<file path="src/rtl/tick_divider_multi_if.sv">
// ---------------------------------------------------------------------------
// tick_divider_multi_if
// Control/status bundle for tick_divider_multi.
//   pause_sig [NUM_CH]      per-channel freeze request
//   div_wr                  one-cycle divisor write strobe
//   div_sel   [SEL_WIDTH]   channel targeted by div_wr
//   div_data  [COUNT_WIDTH] divisor value to load
//   tick_out  [NUM_CH]      one-cycle enable tick per channel
//   sq_out    [NUM_CH]      50% duty square wave per channel
// master drives the controls; slave is the divider block.
// ---------------------------------------------------------------------------
interface tick_divider_multi_if #(
    parameter int NUM_CH      = 4,
    parameter int COUNT_WIDTH = 24,
    parameter int SEL_WIDTH   = 2
);
    logic [NUM_CH-1:0]      pause_sig;
    logic                   div_wr;
    logic [SEL_WIDTH-1:0]   div_sel;
    logic [COUNT_WIDTH-1:0] div_data;
    logic [NUM_CH-1:0]      tick_out;
    logic [NUM_CH-1:0]      sq_out;

    modport master (
        output pause_sig, div_wr, div_sel, div_data,
        input  tick_out, sq_out
    );

    modport slave (
        input  pause_sig, div_wr, div_sel, div_data,
        output tick_out, sq_out
    );
endinterface

</file>
<file path="src/rtl/tick_divider_multi.sv">
// ---------------------------------------------------------------------------
// tick_divider_multi
// Multi-channel programmable tick / square-wave generator. Each channel
// divides clk by its own divisor, can be paused without losing phase, and is
// reprogrammed through a shared single-channel write port.
//   clk  : system clock
//   rst  : asynchronous active-high reset (divisors revert to DEFAULT_DIV)
//   bus  : tick_divider_multi_if.slave (pause/write controls, tick/sq outputs)
// Optional: define TICK_DIVIDER_PAUSE_SYNC_EN to pass every pause bit through
// a 2-flop synchronizer (for raw button inputs); pause then acts 2 cycles later.
// ---------------------------------------------------------------------------

// One divider channel. Priority: write > disabled (div==0) > pause > run.
module tick_divider_ch #(
    parameter int COUNT_WIDTH = 24,
    parameter int DEFAULT_DIV = 6000000
) (
    input  logic                   clk,
    input  logic                   rst,
    input  logic                   pause_i,
    input  logic                   wr_i,
    input  logic [COUNT_WIDTH-1:0] data_i,
    output logic                   tick_o,
    output logic                   sq_o
);
    localparam logic [COUNT_WIDTH-1:0] ONE = COUNT_WIDTH'(1);

    logic [COUNT_WIDTH-1:0] div_q, div_d;
    logic [COUNT_WIDTH-1:0] cnt_q, cnt_d;
    logic                   tick_q, tick_d;
    logic                   sq_q, sq_d;

    always_ff @(posedge clk or posedge rst) begin
        if (rst) begin
            div_q  <= COUNT_WIDTH'(DEFAULT_DIV);
            cnt_q  <= '0;
            tick_q <= 1'b0;
            sq_q   <= 1'b0;
        end else begin
            div_q  <= div_d;
            cnt_q  <= cnt_d;
            tick_q <= tick_d;
            sq_q   <= sq_d;
        end
    end

    always_comb begin
        div_d  = div_q;
        cnt_d  = cnt_q;
        tick_d = 1'b0;
        sq_d   = sq_q;
        if (wr_i) begin
            // New period starts at the write edge; sq phase is kept.
            div_d = data_i;
            cnt_d = '0;
        end else if (div_q == '0) begin
            cnt_d = '0;
            sq_d  = 1'b0;
        end else if (!pause_i) begin
            // A write always clears cnt, so cnt never passes div-1 and an
            // equality compare is enough for the terminal count.
            if (cnt_q == div_q - ONE) begin
                cnt_d  = '0;
                tick_d = 1'b1;
                sq_d   = ~sq_q;
            end else begin
                cnt_d = cnt_q + ONE;
            end
        end
    end

    assign tick_o = tick_q;
    assign sq_o   = sq_q;
endmodule

module tick_divider_multi #(
    parameter int NUM_CH      = 4,
    parameter int COUNT_WIDTH = 24,
    parameter int SEL_WIDTH   = 2,
    parameter int DEFAULT_DIV = 6000000
) (
    input  logic                 clk,
    input  logic                 rst,
    tick_divider_multi_if.slave  bus
);
    logic [NUM_CH-1:0] pause_use;

`ifdef TICK_DIVIDER_PAUSE_SYNC_EN
    logic [NUM_CH-1:0] sync1_q, sync2_q;

    always_ff @(posedge clk or posedge rst) begin
        if (rst) begin
            sync1_q <= '0;
            sync2_q <= '0;
        end else begin
            sync1_q <= bus.pause_sig;
            sync2_q <= sync1_q;
        end
    end

    assign pause_use = sync2_q;
`else
    assign pause_use = bus.pause_sig;
`endif

    genvar i;
    generate
        for (i = 0; i < NUM_CH; i++) begin : g_ch
            logic wr_sel;
            // Selects >= NUM_CH match no channel, so such writes are dropped.
            assign wr_sel = bus.div_wr && (bus.div_sel == SEL_WIDTH'(i));

            tick_divider_ch #(
                .COUNT_WIDTH (COUNT_WIDTH),
                .DEFAULT_DIV (DEFAULT_DIV)
            ) u_ch (
                .clk     (clk),
                .rst     (rst),
                .pause_i (pause_use[i]),
                .wr_i    (wr_sel),
                .data_i  (bus.div_data),
                .tick_o  (bus.tick_out[i]),
                .sq_o    (bus.sq_out[i])
            );
        end
    endgenerate
endmodule

</file>
<file path="src/flat_wrapper.sv">
// flat-port wrapper written by rule: the top's interface ports become plain ports
module tick_divider_multi_flat 
#(
    parameter int NUM_CH      = 4,
    parameter int COUNT_WIDTH = 24,
    parameter int SEL_WIDTH   = 2,
    parameter int DEFAULT_DIV = 6000000
)
  (clk, rst, bus_pause_sig, bus_div_wr, bus_div_sel, bus_div_data, bus_tick_out, bus_sq_out);
  tick_divider_multi_if #(.NUM_CH(NUM_CH), .COUNT_WIDTH(COUNT_WIDTH), .SEL_WIDTH(SEL_WIDTH)) bus_i ();
  input  logic clk;
  input  logic rst;
  input wire logic [$bits(bus_i.pause_sig)-1:0] bus_pause_sig;
  input wire logic [$bits(bus_i.div_wr)-1:0] bus_div_wr;
  input wire logic [$bits(bus_i.div_sel)-1:0] bus_div_sel;
  input wire logic [$bits(bus_i.div_data)-1:0] bus_div_data;
  output wire logic [$bits(bus_i.tick_out)-1:0] bus_tick_out;
  output wire logic [$bits(bus_i.sq_out)-1:0] bus_sq_out;
  assign bus_i.pause_sig = bus_pause_sig;
  assign bus_i.div_wr = bus_div_wr;
  assign bus_i.div_sel = bus_div_sel;
  assign bus_i.div_data = bus_div_data;
  assign bus_tick_out = bus_i.tick_out;
  assign bus_sq_out = bus_i.sq_out;
  tick_divider_multi #(.NUM_CH(NUM_CH), .COUNT_WIDTH(COUNT_WIDTH), .SEL_WIDTH(SEL_WIDTH), .DEFAULT_DIV(DEFAULT_DIV)) u_core (.clk(clk), .rst(rst), .bus(bus_i));
endmodule
</file>
<file path="config.mk">
export PLATFORM = asap7
export DESIGN_NAME = tick_divider_multi_flat
export DESIGN_NICKNAME = d
export VERILOG_FILES = /design/src/rtl/tick_divider_multi_if.sv /design/src/rtl/tick_divider_multi.sv /design/src/flat_wrapper.sv
export SDC_FILE = /design/constraint.sdc
export NUM_CORES = 1
export LEC_CHECK = 0
export BUFFER_PORTS_ARGS = -buffer_cell BUFx3_ASAP7_75t_R
export CAP_MARGIN = 20
export CELL_PAD_IN_SITES_DETAIL_PLACEMENT = 1
export CELL_PAD_IN_SITES_GLOBAL_PLACEMENT = 1
export CORE_UTILIZATION = 52
export CORNER = TC
export DETAILED_ROUTE_END_ITERATION = 8
export PLACE_DENSITY_LB_ADDON = 0.1
export SLEW_MARGIN = 20
export SYNTH_ARGS = -nofsm -noshare
export SYNTH_HDL_FRONTEND = slang
export SYNTH_SLANG_ARGS = --single-unit
</file>
<file path="constraint.sdc">
# times in ps, capacitances in fF
create_clock -name clk -period 970 [get_ports clk]
set_input_delay 48.5 -clock clk [delete_from_list [all_inputs] [get_ports clk]]
set_output_delay 48.5 -clock clk [all_outputs]
set_load 2 [all_outputs]
</file>
# --- Word level (Yosys, flattened, before mapping) ---
# Cells that the tools add are included.
word_totals:
  wordCells: 108
  input_bits: 33
  register_bits: 200
  output_inout_bits: 8
op_classes:
  muxes: 44
  addsub: 8
  reduce_logical: 17
  bitwise_logic: 8
  n_eq_ne: 15
op_table:
  columns: ["operator", "count"]
  rows:
  - ["2-to-1 mux 24 bit", 16]
  - ["adder 24 x 1 -> 24 bit, second input constant", 4]
  - ["== test 24 bit", 4]
  - ["zero test 24 bit", 4]
  - ["subtractor 24 x 1 -> 24 bit, second input constant", 4]
  - ["2-to-1 mux 1 bit", 28]
  - ["!= test 3 x 1 -> 1 bit, second input constant", 4]
  - ["AND reduction 3 bit", 4]
  - ["!= test 2 x 1 -> 1 bit, second input constant", 4]
  - ["NOT 1 bit", 8]
  - ["nonzero test 2 bit", 4]
  - ["== test 2 bit, second input constant", 2]
  - ["logical AND 1 bit", 4]
  - ["== test 2 x 1 -> 1 bit, second input constant", 1]
  - ["zero test 2 bit", 1]

# --- Longest topological paths before layout ---
# Gate-level depths: netlist of run 1.
logic_depth:
  depth_word: 6
  ltp_mapped: 11

# --- Cells and area by module ---
# A second synthesis of run 1 with hierarchy kept.
unflattened:
  cells_unflattened: 1586
  area_unflattened_um2: 215.186
modules_own_cells:
  columns: ["mod", "area_per_inst_um2", "n_inst", "cells_each"]
  rows:
  - ["tick_divider_ch", 53.669, 4, 395]
  - ["tick_divider_multi", 0.510, 1, 6]

# --- Worst setup path after synthesis of run 1 ---
# Ideal clock, no wire load.
synth_path:
  kind: "register -> register"
  startpoint: "register u_core.g_ch[1].u_ch.div_q[1]"
  endpoint: "register u_core.g_ch[1].u_ch.sq_q"
  setup_slack_ps: 525.2
  path_stages_with_launch: 10
  arrival_time_ps: 417.0
  period_less_slack_ps: 444.8
  setup_time_ps: 27.8
  path_cell_list: "DFFASRHQNx1 AND5x2 BUFx3 AND4x1 XNOR2x2 OR4x1 OR4x1 OR5x1 OR5x1 NAND3x1"
synth_between:
  elab_chain_cells: 4
  elab_cells_between_ends: 7
synth_lines:
  columns: ["item", "line_no", "rtl"]
  rows:
  - ["start, declared", "tick_divider_multi.sv:28", "logic [COUNT_WIDTH-1:0] div_q, div_d;"]
  - ["start signal, assigned", "tick_divider_multi.sv:35", "div_q <= COUNT_WIDTH'(DEFAULT_DIV);"]
  - ["start signal, assigned", "tick_divider_multi.sv:40", "div_q <= div_d;"]
  - ["subtractor 24 x 1 -> 24 bit", "tick_divider_multi.sv:62", "if (cnt_q == div_q - ONE) begin"]
  - ["== test 24 bit", "tick_divider_multi.sv:62", null]
  - ["nonzero test 2 bit (no source line)", null, null]
  - ["AND reduction 3 bit (no source line)", null, null]
  - ["end signal, assigned", "tick_divider_multi.sv:43", "sq_q <= sq_d;"]
  - ["end, declared", "tick_divider_multi.sv:31", "logic sq_q, sq_d;"]
# Several ways; a longest one is shown, not always the timed one.
# A chain may end at the register's enable or synchronous reset.

# --- Final worst setup path of run 1 ---
layout_path:
  startpoint: "register u_core.g_ch[0].u_ch.div_q[1]"
  endpoint: "register u_core.g_ch[0].u_ch.cnt_q[4]"
layout_between:
  elab_chain_cells: 6
  elab_cells_between_ends: 8
layout_lines:
  columns: ["item", "line_no", "rtl"]
  rows:
  - ["start, declared", "tick_divider_multi.sv:28", null]
  - ["start signal, assigned", "tick_divider_multi.sv:35", null]
  - ["start signal, assigned", "tick_divider_multi.sv:40", null]
  - ["subtractor 24 x 1 -> 24 bit", "tick_divider_multi.sv:62", null]
  - ["== test 24 bit", "tick_divider_multi.sv:62", null]
  - ["2-to-1 mux 24 bit", "tick_divider_multi.sv:62", null]
  - ["2-to-1 mux 24 bit", "tick_divider_multi.sv:59", "end else if (!pause_i) begin"]
  - ["2-to-1 mux 24 bit", "tick_divider_multi.sv:56", "end else if (div_q == '0) begin"]
  - ["2-to-1 mux 24 bit", "tick_divider_multi.sv:52", "if (wr_i) begin"]
  - ["end signal, assigned", "tick_divider_multi.sv:41", "cnt_q <= cnt_d;"]
  - ["end, declared", "tick_divider_multi.sv:29", "logic [COUNT_WIDTH-1:0] cnt_q, cnt_d;"]
# Several ways; a longest one is shown, not always the timed one. The select of a mux whose other input is x is not followed.

==> run summary, run 1 <==
element type at the critical path start = register
Tightest Pin Transition = 198.0 ps
Initial Util = 52.98%
synthesized area per cell = 0.1388 um^2
postcts setup bufs = 0
clk_skew = 6.961 ps
Cells after Synth = 1458
fin cells = 1871
R2R setup slack = 436 ps
Nets = 1748
dpl cells = 1773
Tot Pwr = 0.6457 mW
area grow syn2layout = 10.87%
drt total wl = 4.662 mm
Routed wire per std cell = 2.492 um
fin crit share = 55.04%
R2R depth = 8
pin count of the biggest net entering global routing = 115
reg2reg end = u_core.g_ch[0].u_ch.cnt_q[4]$_DFFE_PP0P_
Post-synth ARST share = 100.0%
IR drop worst, VDD = 1.290 mV
Critical Path Fanout Max = 24
Root Driver = BUFx4
Slew headroom = 38.12%
drc violations = 0
class of the worst hold path = primary input to asynchronous set/reset pin
f_max = 1.873 GHz
max-cap viol count = 0
Required @ worst endpoint = 1054 ps
RSZ-0062 raised after global routing = no
max-slew violations = 0
HPWL Detailed = 3.230 mm
chip height = 21.73 um
Hold Fails Final Rpt = 0
drt pass-1 iters = 5
Core Region = 382.1 um^2
GR Util All Layers = 11.92%
Crit. End Element = register
Initial DRC Count = 496
# resized after CTS = 0
share of the synthesized area in the top cell type = 37.45%
static leakage = 162.1 nW
Synth Flop Type = DFFASRHQNx1
final setup violation count = 0
H-tree depth reported by CTS = 4
CTS Hold Buffers Added = 62
Yosys warning count = 1
CTS tree = done
setup TNS = 0 ps
Vias/cell = 7.806
mapped cell area = 202.4 um^2
Reg clk slew, reported paths = 18 ps
clk buf depth = 2
Reg2Reg Launch Point = u_core.g_ch[0].u_ch.div_q[1]$_DFFE_PP0P_
Top Ports = 41
gr ovfl total = 0
Routed Antenna Nets = 0
post-synthesis sequential area ratio = 37.45%
area leader, netlist = DFFASRHQNx1
data arrival time of the worst path = 618 ps
critical path class = register to register
die width = 21.73 um
share of layout cells above drive strength 1 = 31.15%
cts bufs inserted = 17
ANT cells = 0
Yosys reg bits = 200
GPL Wtd Cong = 0.5924
Synth area leaders = DFFASRHQNx1 37%, XNOR2x2 8.6%, OA21x2 5.7%
Vias = 14610
Clock Latency Late Sink = 95 ps
first-pass GRT wire length = 7.221 mm
status = complete, no violations
Die Footprint = 472.2 um^2
vias in the first global route = 13520
Fill cells = 2731
PortBufs = 40
Final Critical Period = 533.9 ps
Site Rows = 72
Layout Utilization = 58.74%
Power Density = 2877 nW/um^2
CTS sink count = 200
library cells used by synthesis = 41
## synth_stat cells (all sizes together) (31+ instances only)
master       n
DFFASRHQN  200
INV        128
NAND2      121
OA21       114
XNOR2      108
AO21        86
AND3        85
BUF         74
OR3         71
AND2        55
AND4        53
NOR2        53
XOR2        49
OR4         40
OR2         37
AND5        31
OR5         31
## worst max path at each step
| stage | depth (start not counted) | end | slack (ps) | from |
|---|---|---|---|---|
| after floorplan | 1 | u_core.g_ch[0].u_ch.div_q[10]$_DFFE_PP1P_ | 95 | rst |
| after detailed placement | 8 | u_core.g_ch[2].u_ch.cnt_q[10]$_DFFE_PP0P_ | 446 | u_core.g_ch[2].u_ch.div_q[1]$_DFFE_PP0P_ |
| after CTS | 8 | u_core.g_ch[0].u_ch.cnt_q[4]$_DFFE_PP0P_ | 442 | u_core.g_ch[0].u_ch.div_q[1]$_DFFE_PP0P_ |
| after global placement | 8 | u_core.g_ch[2].u_ch.cnt_q[10]$_DFFE_PP0P_ | 455 | u_core.g_ch[2].u_ch.div_q[1]$_DFFE_PP0P_ |
| final | 8 | u_core.g_ch[0].u_ch.cnt_q[4]$_DFFE_PP0P_ | 436 | u_core.g_ch[0].u_ch.div_q[1]$_DFFE_PP0P_ |
| after global routing | 8 | u_core.g_ch[0].u_ch.cnt_q[4]$_DFFE_PP0P_ | 424 | u_core.g_ch[0].u_ch.div_q[1]$_DFFE_PP0P_ |
## final cells by class
class                   count  area (um^2)  area share, %
repair buffers            113        9.842          4.385
flip-flops and latches    200        75.82          33.78
well taps                 144        4.199          1.871
tie cells                 200        8.748          3.898
clock inverters             9       0.7873         0.3508
inverters                 128        5.642          2.514
multi-input cells        1055        115.2          51.33
clock buffers              22        4.199          1.871
## worst max-delay path, cell delays in order (launching register included)
cell and delay (ps):
DFFASRHQNx1 75, AND3x1 62, AND4x1 72, AND3x1 39, OA211x2 28, AND5x1 43, AND5x2 93, NOR2x1 59
AO221x1 44
## kinds of logic after synthesis
group / Yosys count / share of synthesized area (%)
xor gates and xnor gates: 157 / 12.44
buffers and inverters: 202 / 5.618
DFF: 200 / 37.45
AOI/OAI and AO/OA: 305 / 16.38
other: 1 / 0.02161
and+or+nand+nor: 593 / 28.10
## per-layer routing
layer / part of all wire, % / global-route usage (%) / vias to the layer above / wire length [um]
M3: 53 / 25.23 / 710 / 2450
M4: 8.7 / 2.567 / 57 / 406
M6: 0.13 / 0 / 0 / 6
M7: 0 / 0 / - / 0
M5: 1.6 / 2.539 / 2 / 74
M2: 37 / 27.68 / 8408 / 1723
M1: - / - / 5428 / -
## state kept, by name, summed over array words and instances (netlist names)
name and cells:
u_core.g_ch.u_ch.div_q 96, u_core.g_ch.u_ch.cnt_q 96, u_core.g_ch.u_ch.tick_o 4, u_core.g_ch.u_ch.sq_o 4
## layout by cell type (no fill, tap or decap), types with 54 or more instances in the layout
cell type and count:
DFFASRHQNx1 200, TIEHIx1 200, INVx1 127, NAND2x1 121, OA21x2 114, XNOR2x2 108, AND3x1 85, AO21x1 85
OR3x1 71, BUFx2 64, AND2x2 54
## power breakdown
part	switching, mW	total (mW)	internal (mW)
clock network	0.0936	0.187	0.0931
logic	0.0845	0.194	0.109
registers	0.0488	0.265	0.216
total	0.227	0.646	0.419
## per-stage QoR
stage          cell area (um^2)  setup slack (ps)  hold slack, ps
2_1_floorplan             211.1             94.62           59.17
3_3_place_gp              213.7             455.0           68.42
3_5_place_dp              213.7             446.2           68.90
4_1_cts                   223.2             441.8          0.1545
5_1_grt                   224.4             423.5          0.8131
6_report                  224.4             436.1           7.992
(Power assumes the default switching activity.)
==> run 2, diff against run 1 <==
clock period = 530 ps   (was 970 ps; I/O delays follow)
==> run 2 against run 1 <==
  * Final cell count is 3.5% higher
  * Hold slack better by 3.1 ps
  * Fmax rose by 4.7%
  * Setup slack got worse by 420 ps
  * Largest cell class unchanged
  * Highest routed layer is now M5
==> run summary, run 2 (synthesized netlist as in run 1, its figures left out) <==
first-pass GRT wire length = 7.377 mm
IR drop worst, VDD = 2.683 mV
Top Ports = 41
ANT cells = 0
Hold Fails Final Rpt = 0
dpl cells = 1790
CTS Hold Buffers Added = 109
chip height = 21.73 um
Tightest Pin Transition = 157.0 ps
CP max-delay cell = DFFASRHQNx1
GPL Wtd Cong = 0.5722
Power Density = 5266 nW/um^2
Critical Path Fanout Max = 12
max incr delay on CP = 74 ps
Die Footprint = 472.2 um^2
drc violations = 0
Final Worst Setup Slack = 20.08 ps
HPWL Detailed = 3.301 mm
Root Driver = BUFx4
vias in the first global route = 13870
CTS sink count = 200
Site Rows = 72
most frequent cells in the layout = 200 x DFFASRHQNx1, 200 x TIEHIx1, 127 x INVx1
Routed Antenna Nets = 0
max-cap viol count = 0
crit path cell chain = AND3x1 -> AND3x1 -> AOI21x1 -> OR5x1 -> OR4x1 -> OR5x1 -> OR5x1 -> BUFx2 -> NAND3x1 -> BUFx2
max-slew violations = 0
final setup violation count = 0
Reg clk slew, reported paths = 18 ps
hold path depth = 5
die width = 21.73 um
area grow syn2layout = 13.34%
PortBufs = 40
Nets = 1813
Routed wire per std cell = 2.461 um
setup TNS = 0 ps
status = complete, no violations
clk buf depth = 2
RSZ-0062 raised after global routing = no
drt total wl = 4.765 mm
CTS tree = done
fin cells = 1936
Initial DRC Count = 384
class of the worst hold path = primary input to register
Core Region = 382.1 um^2
fin crit share = 96.21%
cts bufs inserted = 17
element type at the critical path start = register
Fill cells = 2794
Vias = 14940
Tot Pwr = 1.208 mW
GR Util All Layers = 12.17%
clk_skew = 6.448 ps
Crit. End Element = register
CP most frequent cell = OR5x1
share of layout cells above drive strength 1 = 33.65%
static leakage = 168.1 nW
Initial Util = 52.98%
Clock Latency Late Sink = 94 ps
Required @ worst endpoint = 605 ps
H-tree depth reported by CTS = 4
data arrival time of the worst path = 585 ps
# resized after CTS = 0
DP Worst Slack = 52.70 ps
critical path class = register to register
Vias/cell = 7.716
Slew headroom = 50.93%
top flop regs = u_core.g_ch.u_ch.cnt_q x96, u_core.g_ch.u_ch.div_q x96
f_max = 1.961 GHz
Layout Utilization = 60.05%
pin count of the biggest net entering global routing = 114
gr ovfl total = 0
Final Critical Period = 509.9 ps
postcts setup bufs = 0
R2R depth = 10
drt pass-1 iters = 4
[run 2: report_power, final]
| part | switching, mW | internal, mW |
|---|---|---|
| logic | 0.164 | 0.212 |
| registers | 0.0860 | 0.396 |
| clock network | 0.163 | 0.187 |
| total | 0.413 | 0.795 |
[run 2: area by class of cell]
cell class | count | area, um^2 | area share, %
multi-input cells | 1055 | 115.2 | 50.21
flip-flops and latches | 200 | 75.82 | 33.04
repair buffers | 178 | 14.62 | 6.374
tie cells | 200 | 8.748 | 3.813
inverters | 128 | 5.672 | 2.472
clock buffers | 27 | 4.826 | 2.103
well taps | 144 | 4.199 | 1.830
clock inverters | 4 | 0.3499 | 0.1525
[run 2: routing by layer]
metal	wire [um]	track usage [%]	up-vias	share of wire, %
M5	66	2.175	0	1.4
M7	0	0	-	0
M4	408	2.746	49	8.6
M2	1701	27.58	8620	36
M3	2588	26.51	712	54
M1	-	-	5558	-
M6	0	0	0	0
[run 2: metrics by stage]
| step | instance area, um^2 | hold slack [ps] |
|---|---|---|
| after CTS | 228.3 | 0.2138 |
| after global placement | 215.2 | 59.31 |
| after floorplan | 211.2 | 37.17 |
| final | 229.4 | 11.13 |
| after global routing | 229.4 | 1.834 |
| after detailed placement | 215.2 | 59.35 |
[run 2: worst max-delay path: cells and delay by family, from the launching register on]
family	cells	cell delay, ps
buf+inv	2	43
flops	1	74
compound gates	1	23
simple gates	7	350
[run 2: worst paths after layout]
check                                                     startpoint                                   endpoint  slack, ps
min reg2reg                u_core.g_ch[0].u_ch.cnt_q[10]$_DFFE_PP0P_  u_core.g_ch[0].u_ch.cnt_q[10]$_DFFE_PP0P_         71
min in group asynchronous                                        rst  u_core.g_ch[3].u_ch.div_q[23]$_DFFE_PP0P_         12
max in group asynchronous                                        rst   u_core.g_ch[3].u_ch.div_q[5]$_DFFE_PP0P_        332
min                                                 bus_pause_sig[3]   u_core.g_ch[3].u_ch.cnt_q[0]$_DFFE_PP0P_         11
max                         u_core.g_ch[1].u_ch.div_q[7]$_DFFE_PP1P_       u_core.g_ch[1].u_ch.sq_o$_DFFE_PP0P_         20
max reg2reg                 u_core.g_ch[1].u_ch.div_q[7]$_DFFE_PP1P_       u_core.g_ch[1].u_ch.sq_o$_DFFE_PP0P_         20
==> run 3, diff against run 2 <==
CORE_ASPECT_RATIO = 0.6   (was not set)
==> run 3 against run 2 <==
  * Combinational power is 2% lower
  * Critical path type unchanged
  * Sequential power about the same
  * Global-route usage is 0.24 points higher
  * Clock skew grew 5.5 ps
  * Final cell count shrank 2.5%
  * Hold slack got worse by 7.4 ps
  * Clock power rose by 32%
  * Wire length increased by 3.2%
  * Sequential cell count unchanged
  * Clock-buffer cell count down 9
  * Highest routed layer is now M6
  * Total power grew 8.5%
  * Sequential share of layout area up 0.050 points
==> run summary, run 3 (synthesized netlist as in run 1, its figures left out) <==
GR Util All Layers = 12.41%
top flop regs = u_core.g_ch.u_ch.cnt_q x96, u_core.g_ch.u_ch.div_q x96
Core Region = 384.6 um^2
CTS tree = done
static leakage = 167.7 nW
Required @ worst endpoint = 608 ps
Clock Latency Late Sink = 87 ps
RSZ-0062 raised after global routing = no
Initial DRC Count = 490
final setup violation count = 0
f_max = 2.038 GHz
most frequent cells in the layout = 200 x DFFASRHQNx1, 200 x TIEHIx1, 127 x INVx1
Reg clk slew, reported paths = 22 ps
clk buf depth = 2
H-tree depth reported by CTS = 4
class of the worst hold path = primary input to register
drt pass-1 iters = 4
routed wl M3 = 2.308 mm
fin crit share = 92.57%
Slew headroom = 49.58%
Vias = 15240
GPL Wtd Cong = 0.5599
M4 WL = 581 um
IR drop worst, VDD = 3.405 mV
drt total wl = 4.916 mm
element type at the critical path start = register
setup TNS = 0 ps
Tightest Pin Transition = 161.3 ps
Vias/cell = 8.078
CTS sink count = 200
status = complete, no violations
PortBufs = 40
Routed Antenna Nets = 0
critical path class = register to register
chip height = 17.28 um
fin cells = 1887
Crit. End Element = register
die width = 27.47 um
pin count of the biggest net entering global routing = 80
data arrival time of the worst path = 568 ps
max-slew violations = 0
area grow syn2layout = 13.17%
Initial Util = 52.64%
Nets = 1766
Tot Pwr = 1.311 mW
first-pass GRT wire length = 7.543 mm
dpl cells = 1789
Top Ports = 41
Hold Fails Final Rpt = 0
Critical Path Fanout Max = 40
Site Rows = 56
Power Density = 5723 nW/um^2
vias in the first global route = 13680
cts bufs inserted = 17
clk_skew = 11.98 ps
ANT cells = 0
gr ovfl total = 0
drc violations = 0
Final Critical Period = 490.6 ps
HPWL Detailed = 3.518 mm
M2 WL = 1.972 mm
share of layout cells above drive strength 1 = 31.90%
Root Driver = BUFx8
Routed wire per std cell = 2.605 um
Die Footprint = 474.8 um^2
max-cap viol count = 0
worst hold slack = 3.762 ps
[run 3: cell count changes in the layout (fill, tap and decap cells not counted), moves of 2 or more]
cell	before	now
CKINVDCx6p67	0	4
BUFx2	117	65
BUFx16f	0	16
BUFx6f	0	3
INVx6	1	3
INVx8	0	2
BUFx10	20	0
[run 3: repair_timing]
item	CTS	global route
setup buffers	0	0
gates resized for setup	0	0
hold endpoints to repair	161	18
hold buffers	64	1
setup endpoints to repair	0	0
[run 3: area by class of cell]
type                    instances  area (um^2)
flip-flops and latches        200        75.82
multi-input cells            1055        115.2
inverters                     128        5.672
well taps                     141        4.112
clock inverters                14        3.018
clock buffers                  18        5.482
tie cells                     200        8.748
fillers                      2800        155.5
repair buffers                131        11.04
[run 3: where the power goes]
part | internal, mW | leakage, nW | switching, mW
Sequential | 0.396 | 33.5 | 0.0832
Combinational | 0.205 | 123 | 0.165
Clock | 0.241 | 11.0 | 0.221
[run 3: metal layers]
| layer | track usage, % | up-vias | part of all wire (%) |
|---|---|---|---|
| M4 | 2.921 | 64 | 12 |
| M1 | - | 5465 | - |
| M5 | 1.722 | 2 | 1.0 |
| M6 | 0 | 0 | 0.020 |
| M3 | 23.27 | 909 | 47 |
| M2 | 33.04 | 8804 | 40 |
| M7 | 0 | - | 0 |
[run 3: path summary, 6_finish.rpt]
| path | from | endpoint | slack (ps) | cells after the start |
|---|---|---|---|---|
| min in group asynchronous | rst | u_core.g_ch[2].u_ch.div_q[12]$_DFFE_PP0P_ | 9 | 5 |
| max | u_core.g_ch[3].u_ch.div_q[2]$_DFFE_PP0P_ | u_core.g_ch[3].u_ch.cnt_q[10]$_DFFE_PP0P_ | 39 | 8 |
| min reg2reg | u_core.g_ch[0].u_ch.cnt_q[10]$_DFFE_PP0P_ | u_core.g_ch[0].u_ch.cnt_q[10]$_DFFE_PP0P_ | 72 | 1 |
| max in group asynchronous | rst | u_core.g_ch[3].u_ch.cnt_q[15]$_DFFE_PP0P_ | 369 | 7 |
| max reg2reg | u_core.g_ch[3].u_ch.div_q[2]$_DFFE_PP0P_ | u_core.g_ch[3].u_ch.cnt_q[10]$_DFFE_PP0P_ | 39 | 8 |
| min | bus_div_wr | u_core.g_ch[1].u_ch.sq_o$_DFFE_PP0P_ | 4 | 4 |
[run 3: worst max-delay path, cell delays in order (launching register included)]
cell         delay (ps)
DFFASRHQNx1          85
AND5x1               56
AND5x1               49
XNOR2x2              41
OR5x1                48
OR5x1                51
OA31x2               64
AND5x1               51
AO21x1               22
[run 3: metrics by stage]
stage | worst slack [ps] | area, um^2 | utilization, %
after floorplan | 85.19 | 211.2 | -
after global placement | 57.00 | 215.4 | 56.02
after detailed placement | 50.10 | 215.4 | 56.02
after CTS | 41.65 | 228.6 | 59.44
after global routing | 26.95 | 229.1 | 59.57
final | 39.39 | 229.1 | 59.57
